### src/rtl/temp_display_if.sv
// Signal bundle between the temperature display feeder and its neighbours:
// buttons and temperature sample in, display value/blank and setpoint out.
interface temp_display_if;
  // temp_valid is a one-cycle strobe qualifying temp_in. There is no ready:
  // the feeder accepts a sample on every cycle that temp_valid is high.
  logic       btn_up;
  logic       btn_dn;
  logic [7:0] temp_in;
  logic       temp_valid;
  logic [7:0] disp_num;
  logic       disp_blank;
  logic [7:0] setpoint;
  logic       edit_mode;
  logic       dbg_state;

  modport master (
    output btn_up, btn_dn, temp_in, temp_valid,
    input  disp_num, disp_blank, setpoint, edit_mode, dbg_state
  );

  modport slave (
    input  btn_up, btn_dn, temp_in, temp_valid,
    output disp_num, disp_blank, setpoint, edit_mode, dbg_state
  );
endinterface

### src/rtl/temp_display_ctrl.sv
// Setpoint editor and display source selector for the two-digit seven-segment
// driver: shows measured temperature, or the blinking setpoint while editing.
module temp_display_ctrl #(
  parameter int SP_DEFAULT   = 25,
  parameter int SP_MIN       = 5,
  parameter int SP_MAX       = 40,
  parameter int BLINK_CYC    = 12500000,
  parameter int EDIT_TIMEOUT = 125000000
) (
  input  logic           clk,
  input  logic           rst,
  temp_display_if.slave  bus_if
);

  localparam int TW = (EDIT_TIMEOUT > 1) ? $clog2(EDIT_TIMEOUT) : 1;
  localparam int BW = (BLINK_CYC > 1) ? $clog2(BLINK_CYC) : 1;
  localparam logic [TW-1:0] TMO_LAST   = TW'(EDIT_TIMEOUT - 1);
  localparam logic [BW-1:0] BLINK_LAST = BW'(BLINK_CYC - 1);

  typedef enum logic {
    SHOW_TEMP = 1'b0,
    EDIT      = 1'b1
  } state_e;

  logic          up_s1_q, up_s2_q, up_prev_q;
  logic          dn_s1_q, dn_s2_q, dn_prev_q;
  logic [7:0]    temp_q;
  logic          seen_q;
  logic [7:0]    sp_q;
  state_e        state_q;
  logic [TW-1:0] tmo_q;
  logic [BW-1:0] blink_q;
  logic          hidden_q;
  logic [7:0]    disp_num_q;
  logic          disp_blank_q;
  logic          edit_q;

  logic          up_press, dn_press, one_press;
  logic [7:0]    sp_up_d, sp_dn_d, temp_d;

  always_comb begin
    up_press  = up_s2_q & ~up_prev_q;
    dn_press  = dn_s2_q & ~dn_prev_q;
    // Both buttons rising together is ambiguous and is treated as no press.
    one_press = up_press ^ dn_press;
    sp_up_d   = (sp_q >= 8'(SP_MAX)) ? 8'(SP_MAX) : sp_q + 8'd1;
    sp_dn_d   = (sp_q <= 8'(SP_MIN)) ? 8'(SP_MIN) : sp_q - 8'd1;
    temp_d    = (bus_if.temp_in > 8'd99) ? 8'd99 : bus_if.temp_in;
  end

  always_ff @(posedge clk or posedge rst) begin
    if (rst) begin
      up_s1_q   <= 1'b0;
      up_s2_q   <= 1'b0;
      up_prev_q <= 1'b0;
      dn_s1_q   <= 1'b0;
      dn_s2_q   <= 1'b0;
      dn_prev_q <= 1'b0;
      temp_q    <= 8'd0;
      seen_q    <= 1'b0;
    end else begin
      up_s1_q   <= bus_if.btn_up;
      up_s2_q   <= up_s1_q;
      up_prev_q <= up_s2_q;
      dn_s1_q   <= bus_if.btn_dn;
      dn_s2_q   <= dn_s1_q;
      dn_prev_q <= dn_s2_q;
      if (bus_if.temp_valid) begin
        temp_q <= temp_d;
        seen_q <= 1'b1;
      end
    end
  end

  always_ff @(posedge clk or posedge rst) begin
    if (rst) begin
      state_q      <= SHOW_TEMP;
      sp_q         <= 8'(SP_DEFAULT);
      tmo_q        <= '0;
      blink_q      <= '0;
      hidden_q     <= 1'b0;
      disp_num_q   <= 8'd0;
      disp_blank_q <= 1'b1;
      edit_q       <= 1'b0;
    end else begin
      case (state_q)
        SHOW_TEMP: begin
          tmo_q    <= '0;
          blink_q  <= '0;
          hidden_q <= 1'b0;
          if (one_press) state_q <= EDIT;
        end
        EDIT: begin
          if (one_press) begin
            sp_q     <= up_press ? sp_up_d : sp_dn_d;
            tmo_q    <= '0;
            blink_q  <= '0;
            hidden_q <= 1'b0;
          end else if (tmo_q == TMO_LAST) begin
            state_q  <= SHOW_TEMP;
            tmo_q    <= '0;
            blink_q  <= '0;
            hidden_q <= 1'b0;
          end else begin
            tmo_q <= tmo_q + 1'b1;
            if (blink_q == BLINK_LAST) begin
              blink_q  <= '0;
              hidden_q <= ~hidden_q;
            end else begin
              blink_q <= blink_q + 1'b1;
            end
          end
        end
      endcase
      // Display outputs trail the state/setpoint/temp registers by one clock.
      disp_num_q   <= (state_q == EDIT) ? sp_q : temp_q;
      disp_blank_q <= (state_q == EDIT) ? hidden_q : ~seen_q;
      edit_q       <= (state_q == EDIT);
    end
  end

  assign bus_if.disp_num   = disp_num_q;
  assign bus_if.disp_blank = disp_blank_q;
  assign bus_if.setpoint   = sp_q;
  assign bus_if.edit_mode  = edit_q;
  assign bus_if.dbg_state  = state_q;

endmodule

### src/flat_wrapper.sv
// flat-port wrapper written by rule: the top's interface ports become plain ports
module temp_display_ctrl_flat 
#(
  parameter int SP_DEFAULT   = 25,
  parameter int SP_MIN       = 5,
  parameter int SP_MAX       = 40,
  parameter int BLINK_CYC    = 12500000,
  parameter int EDIT_TIMEOUT = 125000000
)
  (clk, rst, bus_if_btn_up, bus_if_btn_dn, bus_if_temp_in, bus_if_temp_valid, bus_if_disp_num, bus_if_disp_blank, bus_if_setpoint, bus_if_edit_mode, bus_if_dbg_state);
  temp_display_if bus_if_i ();
  input  logic clk;
  input  logic rst;
  input wire logic [$bits(bus_if_i.btn_up)-1:0] bus_if_btn_up;
  input wire logic [$bits(bus_if_i.btn_dn)-1:0] bus_if_btn_dn;
  input wire logic [$bits(bus_if_i.temp_in)-1:0] bus_if_temp_in;
  input wire logic [$bits(bus_if_i.temp_valid)-1:0] bus_if_temp_valid;
  output wire logic [$bits(bus_if_i.disp_num)-1:0] bus_if_disp_num;
  output wire logic [$bits(bus_if_i.disp_blank)-1:0] bus_if_disp_blank;
  output wire logic [$bits(bus_if_i.setpoint)-1:0] bus_if_setpoint;
  output wire logic [$bits(bus_if_i.edit_mode)-1:0] bus_if_edit_mode;
  output wire logic [$bits(bus_if_i.dbg_state)-1:0] bus_if_dbg_state;
  assign bus_if_i.btn_up = bus_if_btn_up;
  assign bus_if_i.btn_dn = bus_if_btn_dn;
  assign bus_if_i.temp_in = bus_if_temp_in;
  assign bus_if_i.temp_valid = bus_if_temp_valid;
  assign bus_if_disp_num = bus_if_i.disp_num;
  assign bus_if_disp_blank = bus_if_i.disp_blank;
  assign bus_if_setpoint = bus_if_i.setpoint;
  assign bus_if_edit_mode = bus_if_i.edit_mode;
  assign bus_if_dbg_state = bus_if_i.dbg_state;
  temp_display_ctrl #(.SP_DEFAULT(SP_DEFAULT), .SP_MIN(SP_MIN), .SP_MAX(SP_MAX), .BLINK_CYC(BLINK_CYC), .EDIT_TIMEOUT(EDIT_TIMEOUT)) u_core (.clk(clk), .rst(rst), .bus_if(bus_if_i));
endmodule
### config.mk
export PLATFORM = ihp-sg13g2
export DESIGN_NAME = temp_display_ctrl_flat
export DESIGN_NICKNAME = d
export VERILOG_FILES = /design/src/rtl/temp_display_if.sv /design/src/rtl/temp_display_ctrl.sv /design/src/flat_wrapper.sv
export SDC_FILE = /design/constraint.sdc
export NUM_CORES = 1
export LEC_CHECK = 0
export BUFFER_PORTS_ARGS = -buffer_cell sg13g2_buf_2
export CAP_MARGIN = 20
export CORE_AREA = 25 25 166 169
export DETAILED_ROUTE_END_ITERATION = 10
export DIE_AREA = 0 0 191 194
export PLACE_DENSITY = 0.61
export REMOVE_ABC_BUFFERS = 1
export SYNTH_ARGS = -nofsm -noshare
export SYNTH_HDL_FRONTEND = slang
export SYNTH_SLANG_ARGS = --single-unit
### constraint.sdc
create_clock -name clk -period 2.6 [get_ports clk]
set_clock_uncertainty 0.15 [all_clocks]
set_input_delay 0.26 -clock clk [delete_from_list [all_inputs] [get_ports clk]]
set_output_delay 0.26 -clock clk [all_outputs]
set_load 0.05 [all_outputs]
==> flow_metrics.tcl, run 1 <==
set metrics [dict create \
    status "complete, but fails checks" \
    violations "max-fanout violations" \
    fp.dieW_um 191 \
    layout_commonest_cell "dfrbpq_1" \
    area_delta_synth_final_pct 17.0 \
    clock_path_buffers 2 \
    cts-resized-gates 0 \
    grt-ovfl-total 0 \
    grt_pass1_wl_mm 19.4 \
    tap_cells 0 \
    slowest_delay_ns 0.26 \
    yosysWarningCount 1 \
    worstMarginPinSlew_ns 0.401 \
    path_max_fanout 8 \
    crit_chain "nand4_1 -> buf_1 -> nor3_1 -> nand4_1 -> nand4_1 -> buf_1 -> nor2_1" \
    endpoint "u_core.blink_q[12]$_DFF_PP0_" \
    cts.sinks 85 \
    r2r_start "u_core.tmo_q[1]$_DFF_PP0_" \
    num_rows 37 \
    syn_area_sq_um 7370 \
    rr_worst_depth 7 \
    setup_viol 0 \
    synth_cell_types 28 \
    gp_congestion 0.498 \
    drt_iter0_drc 126 \
    clkLatencyLatePin_ns 0.29 \
    io_buffers 31 \
    drt-metal2-wl_mm 6.38 \
    die_h_um 194 \
    coreArea_sq_um 19600 \
    grt_setup_unrepaired "false" \
    hold_viol 0 \
    cts_tree "done" \
    tns_ns 0 \
    routed_wl_mm 11.7 \
    dp_slack_ns 0.850 \
    slew_headroom 0.840 \
    routedWlPerCell_um 23.8 \
    synth.area.top_cells "dfrbpq_1, nor2_1, xor2_1" \
    viasPerCell 6.19 \
    p_leak_nw 739 \
    ir_worst_vdd_mv 6.28 \
    setup_ws_ns 0.854 \
    regArea_sq_um 4160 \
    multi_input_area_sq_um 2970 \
    clkTransAtPathRegs_ns 0.03 \
    htree_levels 4 \
    setup.worst_path.start "u_core.tmo_q[1]$_DFF_PP0_" \
    ctsRootBufferMaster "buf_8" \
    cp_num_buf_inv 2 \
    ant_nets 0 \
    fin_total_pwr_mw 3.85 \
    fin_util 0.440 \
    grt_max_degree 17 \
    antenna_found_initial 0 \
    hp-class "input port to flip-flop" \
    grtUsageTotal 0.0449 \
    nets 497 \
    synth-seq-cells 85 \
    io-pin-count 32 \
    cp_slowest_cell "nand4_1" \
    min_period_ns 1.75 \
    post_cts.repair.setup_buffers 0 \
    syn_avg_cell_area_sq_um 17.8 \
    crit_cells 7 \
    cp_top_family "simple AND/OR/NAND/NOR gates" \
    first_pass_iters 4 \
    period_share 0.671 \
    wl_metal3_mm 5.24 \
    antenna_cells 0 \
    crit_required_ns 2.62 \
    critPathCaptureType "flip-flop" \
    post-dp-hpwl_mm 8.68 \
    layout_common_cells "dfrbpq_1, nor2_1, inv_1, buf_2, nand2_1" \
    yosysTopAreaCell "dfrbpq_1" \
    fillers 1144 \
    power-per-cell-area_nw_per_um2 446 \
    worst-setup-path-type "flip-flop to flip-flop" \
    wl_metal4_um 116 \
    clock.fmax_mhz 573 \
    drv_slew 0 \
    cts_buffers 17 \
    synthCells 414 \
    cts_hold_buf 5 \
    grt_pass1_vias 3204 \
    cp_common_cell "nand4_1" \
    worstReg2RegEnd "u_core.blink_q[12]$_DFF_PP0_" \
    cap_violations 0 \
    synth_seq_area_share 0.565 \
    crit_arrival_ns 1.76 \
    drc_errors 0 \
    start_util 0.376 \
    layout-drive-gt1-share 0.101 \
    drv_fanout 1 \
    vias 3051 \
    synth_top_area_frac 0.565 \
    die_area_sq_um 37100 \
    cp-start-kind "flip-flop" \
    regToRegSetupSlack_ns 0.85 \
]
## Yosys cell counts (all sizes together)
cell / count
xnor2: 25
nand4: 18
o21ai: 20
and4: 8
nor3: 11
a21oi: 13
and2: 11
nor4: 11
or3: 1
mux2: 3
and3: 3
or4: 2
nand2: 30
a221oi: 2
xor2: 26
inv: 21
or2: 6
dfrbpq: 85
nand3: 19
a22oi: 3
nor2: 68
nor2b: 5
nand2b: 5
buf: 14
a21o: 4
## worst reg2reg max path, stage delays in order (launching register included)
cell	delay [ns]
dfrbpq_1	0.21
nand4_1	0.11
buf_1	0.17
nor3_1	0.21
nand4_1	0.26
nand4_1	0.21
buf_1	0.22
nor2_1	0.08
## power by group
part | total [mW] | switching, mW | internal (mW)
clock | 1.34 | 0.409 | 0.932
combinational | 0.502 | 0.347 | 0.155
sequential | 2.01 | 0.0740 | 1.93
total | 3.85 | 0.830 | 3.02
## metrics by stage
step | hold slack [ns] | cell area (sq um) | instances
floorplan | 0.0336 | 7250 | 400
global route | 0.00388 | 8630 | 493
finish | 0.0248 | 8630 | 493
global placement | 0.0346 | 7740 | 460
CTS | 0.00394 | 8630 | 493
detailed placement | 0.0360 | 7740 | 460
## metal layers
metal   GRT usage  part of all wire  vias up
Metal1          -                 -     1615
Metal2      0.113              0.54     1410
Metal3     0.0714              0.45       26
Metal4          0            0.0099        0
Metal5          0                 0        -
## kinds of logic after synthesis
family | count (synthesis) | synth area share
simple gates | 198 | 0.239
flops | 85 | 0.565
xor+xnor | 51 | 0.100
compound gates | 42 | 0.0558
buf+inv | 35 | 0.0327
mux | 3 | 0.00738
## sequential cells by signal, indices dropped and copies added (netlist names), 7 cells and up
name,count
u_core.blink_q,24
u_core.bus_if.disp_num,8
u_core.bus_if.setpoint,8
u_core.temp_q,7
u_core.tmo_q,27
## final cells by class
class	instances	area share
clock inverters	11	0.00694
multi-input cells	294	0.344
inverters	21	0.0132
flip-flops and latches	85	0.483
clock buffers	17	0.0868
repair buffers	65	0.0664
## how the worst min path moves through the flow
| stage | slack, ns | to | start | cells after the start |
|---|---|---|---|---|
| after floorplan | 0.03 | u_core.dn_s2_q$_DFF_PP0_ | u_core.dn_s1_q$_DFF_PP0_ | 0 |
| after global placement | 0.03 | u_core.up_s2_q$_DFF_PP0_ | u_core.up_s1_q$_DFF_PP0_ | 0 |
| after detailed placement | 0.04 | u_core.up_s2_q$_DFF_PP0_ | u_core.up_s1_q$_DFF_PP0_ | 0 |
| after CTS | 0.004 | u_core.temp_q[1]$_DFFE_PP0P_ | bus_if_temp_in[1] | 3 |
| after global routing | 0.004 | u_core.temp_q[1]$_DFFE_PP0P_ | bus_if_temp_in[1] | 3 |
| final | 0.02 | u_core.temp_q[1]$_DFFE_PP0P_ | bus_if_temp_in[1] | 3 |
Power figures use the tool's default switching activity.
==> run 2: changes to the inputs <==
--- a/config.mk
+++ b/config.mk
@@ -10,7 +10,7 @@
 export CORE_AREA = 25 25 166 169
 export DETAILED_ROUTE_END_ITERATION = 10
 export DIE_AREA = 0 0 191 194
-export PLACE_DENSITY = 0.61
+export PLACE_DENSITY = 0.63
 export REMOVE_ABC_BUFFERS = 1
 export SYNTH_ARGS = -nofsm -noshare
 export SYNTH_HDL_FRONTEND = slang
==> constraint.sdc (replaced) <==
create_clock -name clk -period 1.6 [get_ports clk]
set_clock_uncertainty 0.15 [all_clocks]
set_input_delay 0.16 -clock clk [delete_from_list [all_inputs] [get_ports clk]]
set_output_delay 0.16 -clock clk [all_outputs]
set_load 0.05 [all_outputs]
==> flow_metrics.tcl, run 2 (synthesized netlist as in run 1, its figures left out) <==
set metrics [dict create \
    cap_violations 0 \
    worst-setup-path-type "input port to flip-flop" \
    period_share 0.927 \
    fp.dieW_um 191 \
    worstHoldPathCells 0 \
    drt-metal2-wl_mm 6.50 \
    num_rows 37 \
    setup_viol 0 \
    status "complete, but fails checks" \
    layout_common_cells "dfrbpq_1, nor2_1, buf_1, buf_2, inv_1" \
    cts_tree "done" \
    routedWlPerCell_um 23.1 \
    grt_pass1_vias 3216 \
    cts.sinks 85 \
    grtUsageTotal 0.0453 \
    first_pass_iters 4 \
    p_comb_frac 0.139 \
    clock_path_buffers 2 \
    cp-start-kind "input port" \
    area_delta_synth_final_pct 22.2 \
    switching_share 0.217 \
    io_buffers 31 \
    drc_errors 0 \
    largest_reg_flops 27 \
    cts_buffers 17 \
    viasPerCell 6.07 \
    crit_arrival_ns 1.51 \
    grt_pass1_wl_mm 19.5 \
    path_max_fanout 5 \
    grt_setup_unrepaired "false" \
    ant_nets 0 \
    htree_levels 4 \
    routed_wl_mm 12.1 \
    min_to "u_core.up_s2_q$_DFF_PP0_" \
    regMostFlops "u_core.tmo_q" \
    clkLatencyLatePin_ns 0.29 \
    worstMarginPinSlew_ns 0.328 \
    topRoutingLayerUsed "Metal4" \
    hp-class "flip-flop to flip-flop" \
    p_leak_nw 718 \
    crit_chain "dlygate4sd3_1 -> buf_2 -> or3_1 -> a21oi_1 -> nand3_1 -> o21ai_1 -> dlygate4sd3_1" \
    ctsRootBufferMaster "buf_8" \
    placedCellCount 478 \
    r2r_start "u_core.tmo_q[0]$_DFF_PP0_" \
    grt_max_degree 17 \
    start_util 0.376 \
    cp_top_family "buffers and inverters" \
    slowest_delay_ns 0.39 \
    dp_slack_ns 0.0633 \
    antenna_found_initial 0 \
    critPathCaptureType "flip-flop" \
    tap_cells 0 \
    nets 529 \
    hp-start "u_core.up_s1_q$_DFF_PP0_" \
    seqPwrFrac 0.514 \
    gp_congestion 0.505 \
    setup_ws_ns 0.117 \
    drv_slew 0 \
    slew_headroom 0.869 \
    grt-ovfl-total 0 \
    crit_required_ns 1.63 \
    regToRegSetupSlack_ns 0.12 \
    die_h_um 194 \
    reg_top3 "u_core.tmo_q (27), u_core.blink_q (24)" \
    cp_num_buf_inv 3 \
    wl_metal4_um 246 \
    power-per-cell-area_nw_per_um2 702 \
    p_clk_frac 0.347 \
    die_area_sq_um 37100 \
    min_period_ns 1.48 \
    coreArea_sq_um 19600 \
    post-dp-hpwl_mm 8.75 \
    hold-worst-slack_ns 0.0437 \
    layout-drive-gt1-share 0.116 \
    violations "max-fanout violations" \
    antenna_cells 0 \
    cp_slowest_cell "dlygate4sd3_1" \
    ir_worst_vdd_mv 6.89 \
    clock.fmax_mhz 674 \
    power.switching_mw 1.37 \
    drt_iter0_drc 217 \
    wl_metal3_mm 5.36 \
    worstReg2RegEnd "u_core.blink_q[9]$_DFF_PP0_" \
    final_cells 525 \
    io-pin-count 32 \
    drv_fanout 1 \
    fillers 1149 \
    internal_power_mw 4.95 \
    hold_viol 0 \
    clkTransAtPathRegs_ns 0.03 \
    layout_commonest_cell "dfrbpq_1" \
    cp_common_cell "dlygate4sd3_1" \
    vias 3185 \
    rr_worst_depth 6 \
]
==> run 2: changes by cell type in the layout (fill, tap and decap cells not counted) <==
| cell | before | now |
|---|---|---|
| buf_1 | 29 | 40 |
| dlygate4sd3_1 | 5 | 16 |
| buf_2 | 31 | 39 |
| buf_8 | 1 | 3 |
| nand2b_1 | 5 | 4 |
| nand2b_2 | 0 | 1 |
==> run 2: worst max path at each step <==
stage	startpoint	to	slack (ns)	depth (start not counted)
2_1_floorplan	rst	u_core.blink_q[0]$_DFF_PP0_	-0.39	1
3_3_place_gp	u_core.tmo_q[0]$_DFF_PP0_	u_core.tmo_q[18]$_DFF_PP0_	0.13	7
3_5_place_dp	u_core.tmo_q[0]$_DFF_PP0_	u_core.tmo_q[18]$_DFF_PP0_	0.06	7
4_1_cts	u_core.tmo_q[0]$_DFF_PP0_	u_core.tmo_q[18]$_DFF_PP0_	0.06	7
5_1_grt	u_core.tmo_q[0]$_DFF_PP0_	u_core.blink_q[18]$_DFF_PP0_	0.0002	7
6_report	bus_if_temp_in[3]	u_core.temp_q[2]$_DFFE_PP0P_	0.12	7
==> run 2: layout make-up <==
type / count / area (sq um) / area share
Sequential cell: 85 / 4160 / 0.462
Multi-Input combinational cell: 294 / 2970 / 0.330
Timing Repair Buffer: 97 / 953 / 0.106
Clock buffer: 17 / 749 / 0.0831
Inverter: 21 / 114 / 0.0127
Clock inverter: 11 / 59.9 / 0.00664
==> run 2: stage by stage <==
stage | setup TNS [ns] | util | area, sq um | total power, mW
after floorplan | -37.82 | - | 7250 | 3.83
after global routing | 0 | 0.460 | 9010 | 6.54
final | 0 | 0.460 | 9010 | 6.32
after global placement | 0 | 0.404 | 7910 | 4.12
after detailed placement | 0 | 0.404 | 7910 | 4.13
after CTS | 0 | 0.458 | 8980 | 6.37
==> run 2: power by group through the flow <==
stage | Combinational (mW) | Sequential [mW] | Clock (mW)
floorplan | 0.371 | 3.46 | 0
global placement | 0.849 | 3.27 | 0
detailed placement | 0.855 | 3.27 | 0
CTS | 0.884 | 3.25 | 2.24
global route | 0.949 | 3.27 | 2.32
finish | 0.878 | 3.25 | 2.19
==> run 2: what timing repair did <==
action,in CTS,in global routing
gates resized for setup,0,2
endpoints found under the hold margin,10,0
setup buffers,0,3
setup endpoints to repair,0,26
hold buffers,16,0
==> run 2: worst register-to-register path, stage by stage, from the launching register on <==
cell and delay (ns):
dfrbpq_1 0.23, nand4_1 0.18, nor3_1 0.16, nand4_1 0.25, nand2b_2 0.13, buf_1 0.18, nor2_1 0.07
==> run 2: layer usage <==
metal / vias up / GRT usage
Metal5: - / 0
Metal3: 61 / 0.0706
Metal4: 0 / 0
Metal2: 1436 / 0.116
Metal1: 1688 / -
==> run 3: changes to the inputs <==
--- a/config.mk
+++ b/config.mk
@@ -7,10 +7,10 @@
 export LEC_CHECK = 0
 export BUFFER_PORTS_ARGS = -buffer_cell sg13g2_buf_2
 export CAP_MARGIN = 20
-export CORE_AREA = 25 25 166 169
+export CORE_AREA = 18 18 159 162
 export DETAILED_ROUTE_END_ITERATION = 10
-export DIE_AREA = 0 0 191 194
-export PLACE_DENSITY = 0.63
+export DIE_AREA = 0 0 177 180
+export PLACE_DENSITY = 0.61
 export REMOVE_ABC_BUFFERS = 1
 export SYNTH_ARGS = -nofsm -noshare
 export SYNTH_HDL_FRONTEND = slang
==> constraint.sdc (replaced) <==
create_clock -name clk -period 1.9 [get_ports clk]
set_clock_uncertainty 0.15 [all_clocks]
set_input_delay 0.19 -clock clk [delete_from_list [all_inputs] [get_ports clk]]
set_output_delay 0.19 -clock clk [all_outputs]
set_load 0.05 [all_outputs]
==> flow_metrics.tcl, run 3 (synthesized netlist as in run 1, its figures left out) <==
set metrics [dict create \
    power-per-cell-area_nw_per_um2 605 \
    grt_pass1_vias 3176 \
    drv_fanout 1 \
    layout_common_cells "dfrbpq_1, nor2_1, inv_1, buf_2, buf_1" \
    crit_arrival_ns 1.64 \
    gp_congestion 0.446 \
    tns_ns 0 \
    switching_share 0.218 \
    layout_commonest_cell "dfrbpq_1" \
    htree_levels 4 \
    io-pin-count 32 \
    hold_viol 0 \
    routed_wl_mm 11.7 \
    regArea_sq_um 4160 \
    ir_worst_vdd_mv 6.69 \
    clock_path_buffers 2 \
    area_delta_synth_final_pct 18.8 \
    violations "max-fanout violations" \
    coreArea_sq_um 19700 \
    post-dp-hpwl_mm 8.45 \
    setup_viol 0 \
    vias 3040 \
    multi_input_area_sq_um 2970 \
    fillers 1169 \
    grt_setup_unrepaired "false" \
    cts_buffers 17 \
    p_comb_frac 0.131 \
    num_rows 37 \
    largest_reg_flops 27 \
    die_area_sq_um 31900 \
    drv_slew 0 \
    slew_headroom 0.840 \
    first_pass_iters 5 \
    placedCellCount 464 \
    antenna_cells 0 \
    regMostFlops "u_core.tmo_q" \
    drt_iter0_drc 109 \
    viasPerCell 6.04 \
    worstMarginPinSlew_ns 0.402 \
    ant_nets 0 \
    crit_required_ns 1.91 \
    drc_errors 0 \
    fp.dieW_um 177 \
    reg_top3 "u_core.tmo_q (27), u_core.blink_q (24)" \
    clock.fmax_mhz 616 \
    status "complete, but fails checks" \
    path_max_fanout 8 \
    routedWlPerCell_um 23.3 \
    p_leak_nw 732 \
    period_share 0.855 \
    final_cells 503 \
    grtUsageTotal 0.0522 \
    die_h_um 180 \
    cap_violations 0 \
    grt-ovfl-total 0 \
    start_util 0.375 \
    io_buffers 31 \
    p_clk_frac 0.350 \
    antenna_found_initial 0 \
    cts-resized-gates 0 \
    cts.sinks 85 \
    seqPwrFrac 0.519 \
    critPathCaptureType "flip-flop" \
    cp-start-kind "flip-flop" \
    tap_cells 0 \
    ctsRootBufferMaster "buf_8" \
    min_period_ns 1.62 \
    grt_max_degree 17 \
    power.switching_mw 1.16 \
    layout-drive-gt1-share 0.101 \
    nets 507 \
    grt_pass1_wl_mm 19.5 \
    clkTransAtPathRegs_ns 0.03 \
    clkLatencyLatePin_ns 0.29 \
    internal_power_mw 4.14 \
    worst-setup-path-type "flip-flop to flip-flop" \
    cts_tree "done" \
    hp-class "input port to flip-flop" \
]
-- run 3: cell types whose count changed in the layout (fill, tap and decap cells not counted), sizes merged --
cell	before	now
buf	98	81
dlygate4sd3	16	11
-- run 3: worst max-delay path, stage by stage, from the launching register on --
cell	delay (ns)
dfrbpq_1	0.21
nand4_1	0.30
nor4_2	0.42
nand2_1	0.19
or4_1	0.19
o21ai_1	0.04
-- run 3: repair_timing --
action / CTS / global route
endpoints found under the hold margin: 9 / 0
setup buffers: 0 / 0
setup endpoints to repair: 0 / 0
hold buffers: 11 / 0
-- run 3: through the flow --
step	cell area, sq um	power, mW	utilization	hold WS (ns)	setup WS, ns
floorplan	7250	3.22	-	0.0336	-0.119
global placement	7770	3.45	0.395	0.0397	0.335
detailed placement	7770	3.45	0.395	0.0384	0.282
CTS	8760	5.34	0.445	0.0226	0.273
global route	8760	5.49	0.445	0.0461	0.144
finish	8760	5.30	0.445	0.0399	0.276
-- run 3: worst paths after layout --
check | start | slack, ns | end | depth (start not counted)
setup / recovery | u_core.tmo_q[6]$_DFF_PP0_ | 0.28 | u_core.tmo_q[23]$_DFF_PP0_ | 5
max in group asynchronous | rst | 1.11 | u_core.tmo_q[16]$_DFF_PP0_ | 4
hold / removal | bus_if_temp_in[7] | 0.04 | u_core.temp_q[1]$_DFFE_PP0P_ | 3
setup reg to reg | u_core.tmo_q[6]$_DFF_PP0_ | 0.28 | u_core.tmo_q[23]$_DFF_PP0_ | 5
hold reg to reg | u_core.up_s1_q$_DFF_PP0_ | 0.05 | u_core.up_s2_q$_DFF_PP0_ | 0
min in group asynchronous | rst | 0.16 | u_core.temp_q[5]$_DFFE_PP0P_ | 3
-- run 3: metal layers --
metal	routed length (um)	track usage
Metal5	0	0
Metal4	236	0.000690
Metal3	5080	0.0830
Metal2	6410	0.130
-- run 3: cell type report --
cell class              instances  area share
repair buffers                 75      0.0802
inverters                      21      0.0131
multi-input cells             294       0.339
clock inverters                11     0.00684
clock buffers                  17      0.0856
flip-flops and latches         85       0.475
-- run 3: power groups by stage --
stage               Clock, mW  Sequential (mW)  Combinational, mW
floorplan                   0             2.91              0.312
global placement            0             2.77              0.679
detailed placement          0             2.77              0.682
CTS                      1.89             2.75              0.702
global route             1.97             2.77              0.756
finish                   1.85             2.75              0.697
